===== src/rtl/instr_sequencer_if.sv =====
// Instruction-memory read channel between instr_sequencer (master) and memory (slave).
// Read data is valid in the same cycle that imem_ack is high.
interface instr_sequencer_if;
    logic        imem_req;
    logic [31:0] imem_addr;
    logic        imem_ack;
    logic [31:0] imem_rdata;

    modport master (
        output imem_req,
        output imem_addr,
        input  imem_ack,
        input  imem_rdata
    );

    modport slave (
        input  imem_req,
        input  imem_addr,
        output imem_ack,
        output imem_rdata
    );
endinterface


===== src/rtl/instr_sequencer.sv =====
// Fetch/execute sequencer: IDLE -> FETCH -> EXEC -> (FETCH | HALTED), owns pc and ir.
// Optional retired-instruction counter enabled by macro INSTR_SEQUENCER_INSTRET_EN.
module instr_sequencer #(
    parameter logic [31:0] RESET_PC = 32'h00000000
) (
    input  logic                clk,
    input  logic                reset,
    input  logic                run,
    instr_sequencer_if.master   imem,
    output logic [31:0]         ir,
    input  logic                dec_wwe,
    input  logic                dec_halt,
    input  logic                take_branch,
    input  logic [31:0]         dec_pc_imm,
    output logic                rf_we,
    output logic [31:0]         pc,
    output logic                halted,
    output logic [1:0]          state
`ifdef INSTR_SEQUENCER_INSTRET_EN
    ,
    output logic [31:0]         instret
`endif
);

    typedef enum logic [1:0] {
        IDLE   = 2'd0,
        FETCH  = 2'd1,
        EXEC   = 2'd2,
        HALTED = 2'd3
    } seqState_t;

    seqState_t   curState;
    seqState_t   nextState;
    logic [31:0] pcNext;
    logic        fetchDone;

    assign fetchDone = (curState == FETCH) && imem.imem_ack;

    always_ff @(posedge clk) begin
        if (reset) curState <= IDLE;
        else       curState <= nextState;
    end

    always_comb begin
        nextState = curState;
        case (curState)
            IDLE:    if (run) nextState = FETCH;
            FETCH:   if (imem.imem_ack) nextState = EXEC;
            EXEC:    nextState = dec_halt ? HALTED : FETCH;
            HALTED:  if (run) nextState = FETCH;
            default: nextState = IDLE;
        endcase
    end

    always_comb begin
        imem.imem_req = (curState == FETCH);
        halted        = (curState == HALTED);
        rf_we         = (curState == EXEC) && dec_wwe && !dec_halt;
    end

    assign imem.imem_addr = pc;
    assign state          = curState;

    // Halt overrides a taken branch; targets are forced word-aligned.
    always_comb begin
        pcNext = pc + 32'd4;
        if (take_branch && !dec_halt) pcNext = dec_pc_imm & ~32'd3;
    end

    always_ff @(posedge clk) begin
        if (reset) begin
            pc <= RESET_PC;
            ir <= '0;
        end else begin
            if (fetchDone)          ir <= imem.imem_rdata;
            if (curState == EXEC)   pc <= pcNext;
        end
    end

`ifdef INSTR_SEQUENCER_INSTRET_EN
    always_ff @(posedge clk) begin
        if (reset)                 instret <= '0;
        else if (curState == EXEC) instret <= instret + 32'd1;
    end
`endif

endmodule


===== src/flat_wrapper.sv =====
// flat-port wrapper written by rule: the top's interface ports become plain ports
module instr_sequencer_flat 
#(
    parameter logic [31:0] RESET_PC = 32'h00000000
)
  (clk, reset, run, ir, dec_wwe, dec_halt, take_branch, dec_pc_imm, rf_we, pc, halted, state, imem_imem_req, imem_imem_addr, imem_imem_ack, imem_imem_rdata);
  instr_sequencer_if imem_i ();
  input  logic clk;
  input  logic reset;
  input  logic run;
  output logic [31:0] ir;
  input  logic dec_wwe;
  input  logic dec_halt;
  input  logic take_branch;
  input  logic [31:0] dec_pc_imm;
  output logic rf_we;
  output logic [31:0] pc;
  output logic halted;
  output logic [1:0] state;
  output wire logic [$bits(imem_i.imem_req)-1:0] imem_imem_req;
  output wire logic [$bits(imem_i.imem_addr)-1:0] imem_imem_addr;
  input wire logic [$bits(imem_i.imem_ack)-1:0] imem_imem_ack;
  input wire logic [$bits(imem_i.imem_rdata)-1:0] imem_imem_rdata;
  assign imem_imem_req = imem_i.imem_req;
  assign imem_imem_addr = imem_i.imem_addr;
  assign imem_i.imem_ack = imem_imem_ack;
  assign imem_i.imem_rdata = imem_imem_rdata;
  instr_sequencer #(.RESET_PC(RESET_PC)) u_core (.clk(clk), .reset(reset), .run(run), .imem(imem_i), .ir(ir), .dec_wwe(dec_wwe), .dec_halt(dec_halt), .take_branch(take_branch), .dec_pc_imm(dec_pc_imm), .rf_we(rf_we), .pc(pc), .halted(halted), .state(state));
endmodule

===== config.mk =====
export PLATFORM = ihp-sg13g2
export DESIGN_NAME = instr_sequencer_flat
export DESIGN_NICKNAME = d
export VERILOG_FILES = /design/src/rtl/instr_sequencer_if.sv /design/src/rtl/instr_sequencer.sv /design/src/flat_wrapper.sv
export SDC_FILE = /design/constraint.sdc
export NUM_CORES = 1
export LEC_CHECK = 0
export ABC_AREA = 1
export BUFFER_PORTS_ARGS = -buffer_cell sg13g2_buf_4
export CAP_MARGIN = 30
export CORE_UTILIZATION = 49
export DETAILED_ROUTE_END_ITERATION = 8
export GPL_TIMING_DRIVEN = 0
export PLACE_DENSITY = 0.82
export SYNTH_ARGS = -nofsm -noshare
export SYNTH_HDL_FRONTEND = slang
export SYNTH_SLANG_ARGS = --single-unit

===== constraint.sdc =====
create_clock -name clk -period 3 [get_ports clk]
set_clock_uncertainty 0.2 [all_clocks]
set_input_delay 0.45 -clock clk [delete_from_list [all_inputs] [get_ports clk]]
set_output_delay 0.45 -clock clk [all_outputs]
set_load 0.03 [all_outputs]

* Word-level counts from Yosys, hierarchy flattened
Index checks and enable logic that the tools add are counted.
** Word-level totals
- Register bits :: 66
- Input bits :: 71
- Output and inout port bits :: 101
- Logic and storage cells :: 22
** Operators by class
- Add/sub/neg operators :: 1
- Eq/ne operators :: 5
- Muxes and demuxes :: 5
- Reductions and logical operators :: 8
** Operators with widths (count)
- $add 32x3->32 const B :: 1
- $mux 32 :: 1
- $mux 2 :: 3
- $pmux 2 s3 :: 1
- $eq 2x2->1 const B :: 2
- $logic_and 1x1->1 :: 4
- $ne 2x1->1 const B :: 2
- $eq 2x1->1 const B :: 1
- $logic_not 2->1 :: 1
- $reduce_and 2->1 :: 1
- $reduce_or 2->1 :: 1
- $logic_not 1->1 :: 1

* Depth between registers and ports, before layout
Gate-level depths: netlist of the first run.
- Word-level depth :: 4
- Depth in mapped cells :: 16
- Depth with buffers taken out :: 16

* Least setup slack after synthesis of the first run
No wires, ideal clock.
- Path type :: register to register
- Start :: register u_core.pc[3] (netlist: u_core.imem.imem_addr[3])
- End :: register u_core.pc[27] (netlist: u_core.imem.imem_addr[27])
- Library setup time :: 0.127 ns
- Arrival :: 2.346 ns
- Data required time :: 2.673 ns
- Setup slack :: 0.327 ns
- Cell stages (with the launch flop) :: 15
- Buffers on the path :: 0
- Period minus slack after synthesis :: 2.673 ns
- Cells stage by stage :: dfrbpq_1 nand2_2 nor3_2 nand4_1 nor3_2 nand4_1 nor3_2 nand4_1 nor3_2 nand4_1 nor3_2 nand2_2 xnor2_1 o21ai_1 a21oi_1
** Between the ends
- Cells in the longest elaborated chain, start to end :: 2
** RTL lines
- start: declaration :: line instr_sequencer.sv:16 : output logic [31:0] pc,
- start signal: assignment :: line instr_sequencer.sv:76 : if (curState == EXEC) pc <= pcNext;
- $add 32x3->32 :: line instr_sequencer.sv:66 : pcNext = pc + 32'd4;
- $mux 32 :: line instr_sequencer.sv:67 : if (take_branch && !dec_halt) pcNext = dec_pc_imm & ~32'd3;
No other way between the ends.
A chain may end at the register's enable or synchronous reset.

* Final worst setup path of the first run
- Start :: register u_core.pc[3] (netlist: u_core.imem.imem_addr[3])
- End :: register u_core.pc[28] (netlist: u_core.imem.imem_addr[28])
Same word-level chain as after synthesis.

==> run metrics, run 1 <==
Num Clock Sinks=64; crit path time final=2.76 ns; First DRT Iteration DRCs=228; Antenna Nets Post-Route=0; Clock power frac=29.6%; largest net degree at the start of global routing=17; TAP cells=0; Hold WC Path Type=flop to flop; total routed wirelength=17.5 mm; dpl hpwl=roughly 14 mm; vias in the first global route=3801; Place WS=-0.149 ns; failing checks=max-fanout violations; Worst-Skew Late Latency=about 0.33 ns; Worst Reg-to-Reg Cells=18; Placer Congestion=0.566; vias=about 3700; Antenna Cells=0; DRT Metal2 WL=9.00 mm; grt ovf=0; total power=2.14 mW; setup TNS=0 ns; hold-fix buffers at CTS=0; initial core utilization=51.3%; initial antenna violation count=0; CP endpoint=u_core.imem.imem_addr[28]$_SDFFE_PP0P_; nets=793; worst hold margin=0.0905 ns; max_slew headroom=91.2%; WL Metal4=about 760 um; sequential share of power=between 50% and 60%; placed cell count=692; Finished Cell Area=around 10000 um^2; Max H-tree Level=4; post-DR vias/cell=5.21; first-pass GRT wire length=26.3 mm; final max-slew violation count=0; P&R area growth vs syn=55.5%; Final Hold Fails=0; CTS tree=done; TritonCTS Buffers=17; post-DR wirelength/cell=~24 um; Area contributors post-synth=dfrbpq_1 49%, a21oi_1 10%, o21ai_1 9.1%; r2r setup slk=0.24 ns; drt drc=0; Core Util, Final=around 80%; synth unique cells=25; fin cells=720; Max Freq=~360 MHz; CTS Buffer Depth=2; Ys Warns=1; status=finished, violations left; Yosys reg bits=64; fraction of layout cells with a size suffix above 1=27.5%; Req. time, crit path=approximately 3.0 ns; Synth Instances=about 440; max-fanout violation count=1; Core Region=~12000 um^2; RSZ-0062 raised after global routing=no; Placed Area=9410 um^2; final-report setup violation count=0; critical path capture point type=flop; worst setup path class=flop to flop; Metal3 Routed Length=about 7.7 mm; post-synth top area cell=dfrbpq_1; leak pwr=244 nW; Tot GR Track Use=10.6%; DIE HEIGHT=about 150 um; Seq/Total Area, Yosys=49.2%; Worst setup startpoint=u_core.imem.imem_addr[3]$_SDFFE_PP0P_; Die X=149 um; post-route setup slack=about 0.24 ns; Post-Syn Area=6370 um^2; Final period util=92.1%; Max Cap Viol=0; PortBufs=164; internal power=1.73 mW; Comb pwr share=between 10% and 20%; Reg clk slew, reported paths=0.03 ns; reg2reg end=u_core.imem.imem_addr[28]$_SDFFE_PP0P_; crit start category=flop; Peak supply drop=0.00693 V; Syn Area/Cell=14.6 um^2; IO Pins=172; Die ar.=between 20000 and 25000 um^2; CP arrival=between 2 and 3 ns; Least-Margin Pin Slew=0.221 ns; clock root cell=buf_4; FP Rows=29; Pwr Density=216 nW/um^2; Reg-to-Reg Start=u_core.imem.imem_addr[3]$_SDFFE_PP0P_; crit-path max FO=7; top-area cell type share of the netlist area=49.2%; switching power=0.407 mW; switching share of power=19.0%; TritonRoute pass-1 iters=4
## power by group through the flow
| stage | clock (mW) | sequential (mW) | combinational (mW) |
|---|---|---|---|
| 2_1_floorplan | 0 | 1.27 | 0.0929 |
| 4_1_cts | 0.647 | 1.23 | 0.277 |
| 6_report | 0.634 | 1.23 | 0.279 |
| 3_5_place_dp | 0 | 1.24 | 0.274 |
| 3_3_place_gp | 0 | 1.24 | 0.261 |
| 5_1_grt | 0.681 | 1.23 | 0.299 |
## flip-flops by register name (all words and copies together) (netlist names)
| register | cells |
|---|---|
| u_core.ir | 32 |
| u_core.imem.imem_addr | 30 |
| u_core.state | 2 |
## kinds of logic after synthesis
| logic type | after synthesis | synth area share [%] |
|---|---|---|
| buffers and inverters | 120 | 12.3 |
| XOR/XNOR | 13 | 2.96 |
| other | 2 | 0.228 |
| AO/OA/AOI/OAI | 161 | 24.6 |
| AND/OR/NAND/NOR | 77 | 10.7 |
| flip-flops | 64 | 49.2 |
## worst max-delay path, cell delays in order, from the launching register on
cell and delay (ns):
dfrbpq_1 0.22, nand2_2 0.10, nor3_2 0.11, nand4_1 0.17
nor3_2 0.18, nand4_1 0.15, buf_2 0.12, nor3_2 0.15
nand4_1 0.15, buf_2 0.12, nor3_2 0.16, nand4_1 0.15
buf_2 0.11, nor3_2 0.11, buf_8 0.11, nand2_2 0.06
o21ai_1 0.10, nand3_1 0.09, a21oi_1 0.08
## cell type report
| cell class | count | area (um^2) |
|---|---|---|
| tie | 68 | 494 |
| inverter | 61 | 334 |
| clock buffer | 17 | 392 |
| sequential | 64 | 3140 |
| buffer | 59 | 446 |
| timing repair buffer | 200 | 2660 |
| multi-input combinational | 251 | 2440 |
| fill | 522 | 2510 |
## cell usage in the layout (no fill, tap or decap)
cell	netlist	routed
xnor2_1	10	10
tiehi	1	64
nor2_1	4	4
and3_1	2	2
a221oi_1	5	5
nand3_1	6	6
a21oi_2	1	1
nor3_2	5	5
xor2_1	3	3
buf_1	57	89
buf_2	1	4
a21oi_1	71	71
nand2b_2	1	1
dfrbpq_1	64	64
buf_4	0	165
nand2b_1	11	11
tielo	1	4
inv_2	1	1
o21ai_1	64	64
nand2_1	39	39
nand4_1	5	5
and2_1	1	1
a21o_1	20	20
buf_8	1	18
inv_1	60	60
nand2_2	3	3
## synth_stat cells
| library cell | n |
|---|---|
| buf_2 | 1 |
| nand3_1 | 6 |
| tiehi | 1 |
| a221oi_1 | 5 |
| nor3_2 | 5 |
| nand2b_1 | 11 |
| and3_1 | 2 |
| inv_1 | 60 |
| and2_1 | 1 |
| inv_2 | 1 |
| nand2_1 | 39 |
| dfrbpq_1 | 64 |
| tielo | 1 |
| xnor2_1 | 10 |
| nor2_1 | 4 |
| nand2b_2 | 1 |
| buf_1 | 57 |
| a21oi_2 | 1 |
| nand2_2 | 3 |
| nand4_1 | 5 |
| a21o_1 | 20 |
| a21oi_1 | 71 |
| buf_8 | 1 |
| xor2_1 | 3 |
| o21ai_1 | 64 |
## per-layer routing
layer | share of wire (%) | vias to the layer above | GRT usage (%)
Metal1 | - | 1959 | -
Metal2 | 51 | 1680 | 26.8
Metal3 | 44 | 106 | 16.4
Metal4 | 4.4 | 4 | 0.457
Metal5 | 0.13 | - | 0
## worst min-delay path by stage
stage          slack, ns                        from                                    end  depth (start not counted)
2_1_floorplan       0.16   u_core.ir[3]$_SDFFE_PP0P_              u_core.ir[3]$_SDFFE_PP0P_                          2
3_3_place_gp        0.08  u_core.ir[19]$_SDFFE_PP0P_             u_core.ir[19]$_SDFFE_PP0P_                          2
3_5_place_dp        0.08   u_core.ir[0]$_SDFFE_PP0P_              u_core.ir[0]$_SDFFE_PP0P_                          2
4_1_cts             0.09   u_core.ir[0]$_SDFFE_PP0P_              u_core.ir[0]$_SDFFE_PP0P_                          2
5_1_grt             0.09               dec_pc_imm[3]  u_core.imem.imem_addr[3]$_SDFFE_PP0P_                          3
6_report            0.09  u_core.ir[11]$_SDFFE_PP0P_             u_core.ir[11]$_SDFFE_PP0P_                          2
## repair_timing
action | in CTS | in global routing
gates resized for setup | 0 | 0
pin swaps | 1 | 4
setup endpoints to repair | 7 | 7
setup buffers | 2 | 9
(Power assumes the default switching activity.)
==> run 2, diff against run 1 <==
HOLD_SLACK_MARGIN = 0.1   (was default)
==> run metrics, run 2 (same netlist as run 1, synthesis figures left out) <==
CTS Buffer Depth=2 (unchanged); Placer Congestion=0.566 (unchanged); TritonRoute pass-1 iters=4 (unchanged); post-DR vias/cell=5.27 (was 5.21); fraction of layout cells with a size suffix above 1=27.0% (was 27.5%); crit start category=flop (unchanged); final-report setup violation count=0 (unchanged); total power=2.16 mW (was 2.14 mW); CP cell instances=nand2_2 > nor3_2 > nand4_1 > nor3_2 > nand4_1 > buf_2 > nor3_2 > nand4_1 > buf_2 > nor3_2 > nand4_1 > buf_2 > nor3_2 > buf_8 > nand2_2 > o21ai_1 > nand3_1 > a21oi_1 (unchanged); TAP cells=0 (unchanged); status=finished, violations left (unchanged); Place WS=-0.149 ns (unchanged); vias=3861 (was 3749); Core Region=12400 um^2 (unchanged); Hold WC Path Type=flop to flop (unchanged); DIE HEIGHT=149 um (unchanged); max-fanout violation count=1 (unchanged); Antenna Nets Post-Route=0 (unchanged); CP arrival=2.76 ns (about the same); Worst setup startpoint=u_core.imem.imem_addr[3]$_SDFFE_PP0P_ (unchanged); largest delay contributor family on the critical path=simple AND/OR/NAND/NOR gates (unchanged); max_slew headroom=91.2% (about the same); most frequent cells in the layout=165 x buf_4, 89 x buf_1, 71 x a21oi_1 (unchanged); largest net degree at the start of global routing=17 (unchanged); grt Metal4 use=0.561% (was 0.457%); Max H-tree Level=4 (unchanged); commonest non-fill, non-tap cell in the layout=buf_4 (unchanged); GR Util Metal3=17.2% (was 16.4%); PortBufs=164 (unchanged); vias in the first global route=3943 (was 3801); Worst-Skew Late Latency=0.33 ns (about the same); Final period util=92.0% (was 92.1%); Pwr Density=214 nW/um^2 (was 216 nW/um^2); drt drc=0 (unchanged); P&R area growth vs syn=58.6% (was 55.5%); worst setup path class=flop to flop (unchanged); final max-slew violation count=0 (unchanged); IO Pins=172 (unchanged); fill cell count=502 (was 522); Reg clk slew, reported paths=0.03 ns (about the same); crit path time final=2.76 ns (about the same); first-pass GRT wire length=27.8 mm (was 26.3 mm); initial core utilization=51.3% (unchanged); Max Freq=362 MHz (about the same); Final Hold Fails=0 (unchanged); grt ovf=0 (unchanged); Slowest-stage cell, CP=dfrbpq_1 (unchanged); initial antenna violation count=0 (unchanged); Hold Startpoint=u_core.ir[12]$_SDFFE_PP0P_ (was u_core.ir[11]$_SDFFE_PP0P_); Die X=149 um (unchanged); GR Util Metal2=28.6% (was 26.8%); CTS tree=done (unchanged); RSZ-0062 raised after global routing=no (unchanged); Largest register FFs=32 (unchanged); crit-path most repeated cell=nor3_2 (unchanged); Least-Margin Pin Slew=0.221 ns (about the same); worst path bufs/invs=4 (unchanged); dpl hpwl=14.3 mm (unchanged); Tot GR Track Use=11.2% (was 10.6%); Placed Area=9410 um^2 (unchanged); Num Clock Sinks=64 (unchanged); Antenna Cells=0 (unchanged); Reg with most FFs=u_core.ir (unchanged); failing checks=max-fanout violations (unchanged); Req. time, crit path=3.00 ns (about the same); nets=805 (was 793); FP Rows=29 (unchanged); clock root cell=buf_4 (unchanged); CP peak stage delay=0.22 ns (about the same); post-route setup slack=0.241 ns (was 0.236 ns); post-DR wirelength/cell=25.3 um (was 24.3 um); leak pwr=237 nW (was 244 nW); First DRT Iteration DRCs=270 (was 228); Reg-to-Reg Start=u_core.imem.imem_addr[3]$_SDFFE_PP0P_ (unchanged); Peak supply drop=0.00345 V (was 0.00693 V); total routed wirelength=18.5 mm (was 17.5 mm); crit-path max FO=7 (unchanged); Die ar.=22200 um^2 (unchanged); GRT Max-Usage Layer=Metal2 (unchanged); Finished Cell Area=10100 um^2 (was 9900 um^2); TritonCTS Buffers=17 (unchanged); Max Cap Viol=0 (unchanged); critical path capture point type=flop (unchanged)
run 2: cell types whose count changed in the layout (fill, tap and decap cells not counted), sizes merged:
cell | previous run | this run
dlygate4sd3 | 0 | 12
run 2: worst paths after layout:
check	cells past startpoint	to	slack, ns
min reg2reg	2	u_core.ir[12]$_SDFFE_PP0P_	0.1
min	2	u_core.ir[12]$_SDFFE_PP0P_	0.1
max	18	u_core.imem.imem_addr[28]$_SDFFE_PP0P_	0.24
max reg2reg	18	u_core.imem.imem_addr[28]$_SDFFE_PP0P_	0.24
run 2: where the power goes:
group	switching, mW	internal (mW)
registers	0.0189	1.21
clock network	0.238	0.401
logic	0.161	0.136
total	0.418	1.74
run 2: final cells by class:
cell class	count	area, um^2	share of cell area, %
multi-input combinational	251	2440	24.1
tie	68	494	4.89
buffer	59	446	4.42
clock buffer	17	392	3.88
timing repair buffer	212	2860	28.3
inverter	61	334	3.31
sequential	64	3140	31.0
run 2: metal layers:
metal / vias to the layer above / routed length [um]
Metal5: - / 0
Metal3: 109 / 8020
Metal2: 1770 / 9840
Metal1: 1982 / -
Metal4: 0 / 670
run 2: what timing repair did:
action,4_1_cts,5_1_grt
pin swaps,1,4
setup endpoints to repair,7,7
hold buffers,12,0
setup buffers,2,9
endpoints found under the hold margin,12,0
gates resized for setup,0,0
run 2: worst reg2reg max path, stage delays in order (launching register included):
cell      delay [ns]
dfrbpq_1        0.22
nand2_2         0.10
nor3_2          0.11
nand4_1         0.17
nor3_2          0.17
nand4_1         0.15
buf_2           0.12
nor3_2          0.15
nand4_1         0.15
buf_2           0.12
nor3_2          0.16
nand4_1         0.15
buf_2           0.11
nor3_2          0.11
buf_8           0.11
nand2_2         0.06
o21ai_1         0.10
nand3_1         0.09
a21oi_1         0.09
run 2: metrics by stage:
stage / cells / hold WS (ns) / setup TNS, ns / util [%]
floorplan: 503 / 0.156 / 0 / -
global placement: 667 / 0.0775 / 0 / 74.3
detailed placement: 692 / 0.0808 / -0.821 / 75.8
CTS: 723 / 0.100 / 0 / 80.8
global route: 732 / 0.102 / 0 / 81.3
finish: 732 / 0.0966 / 0 / 81.3
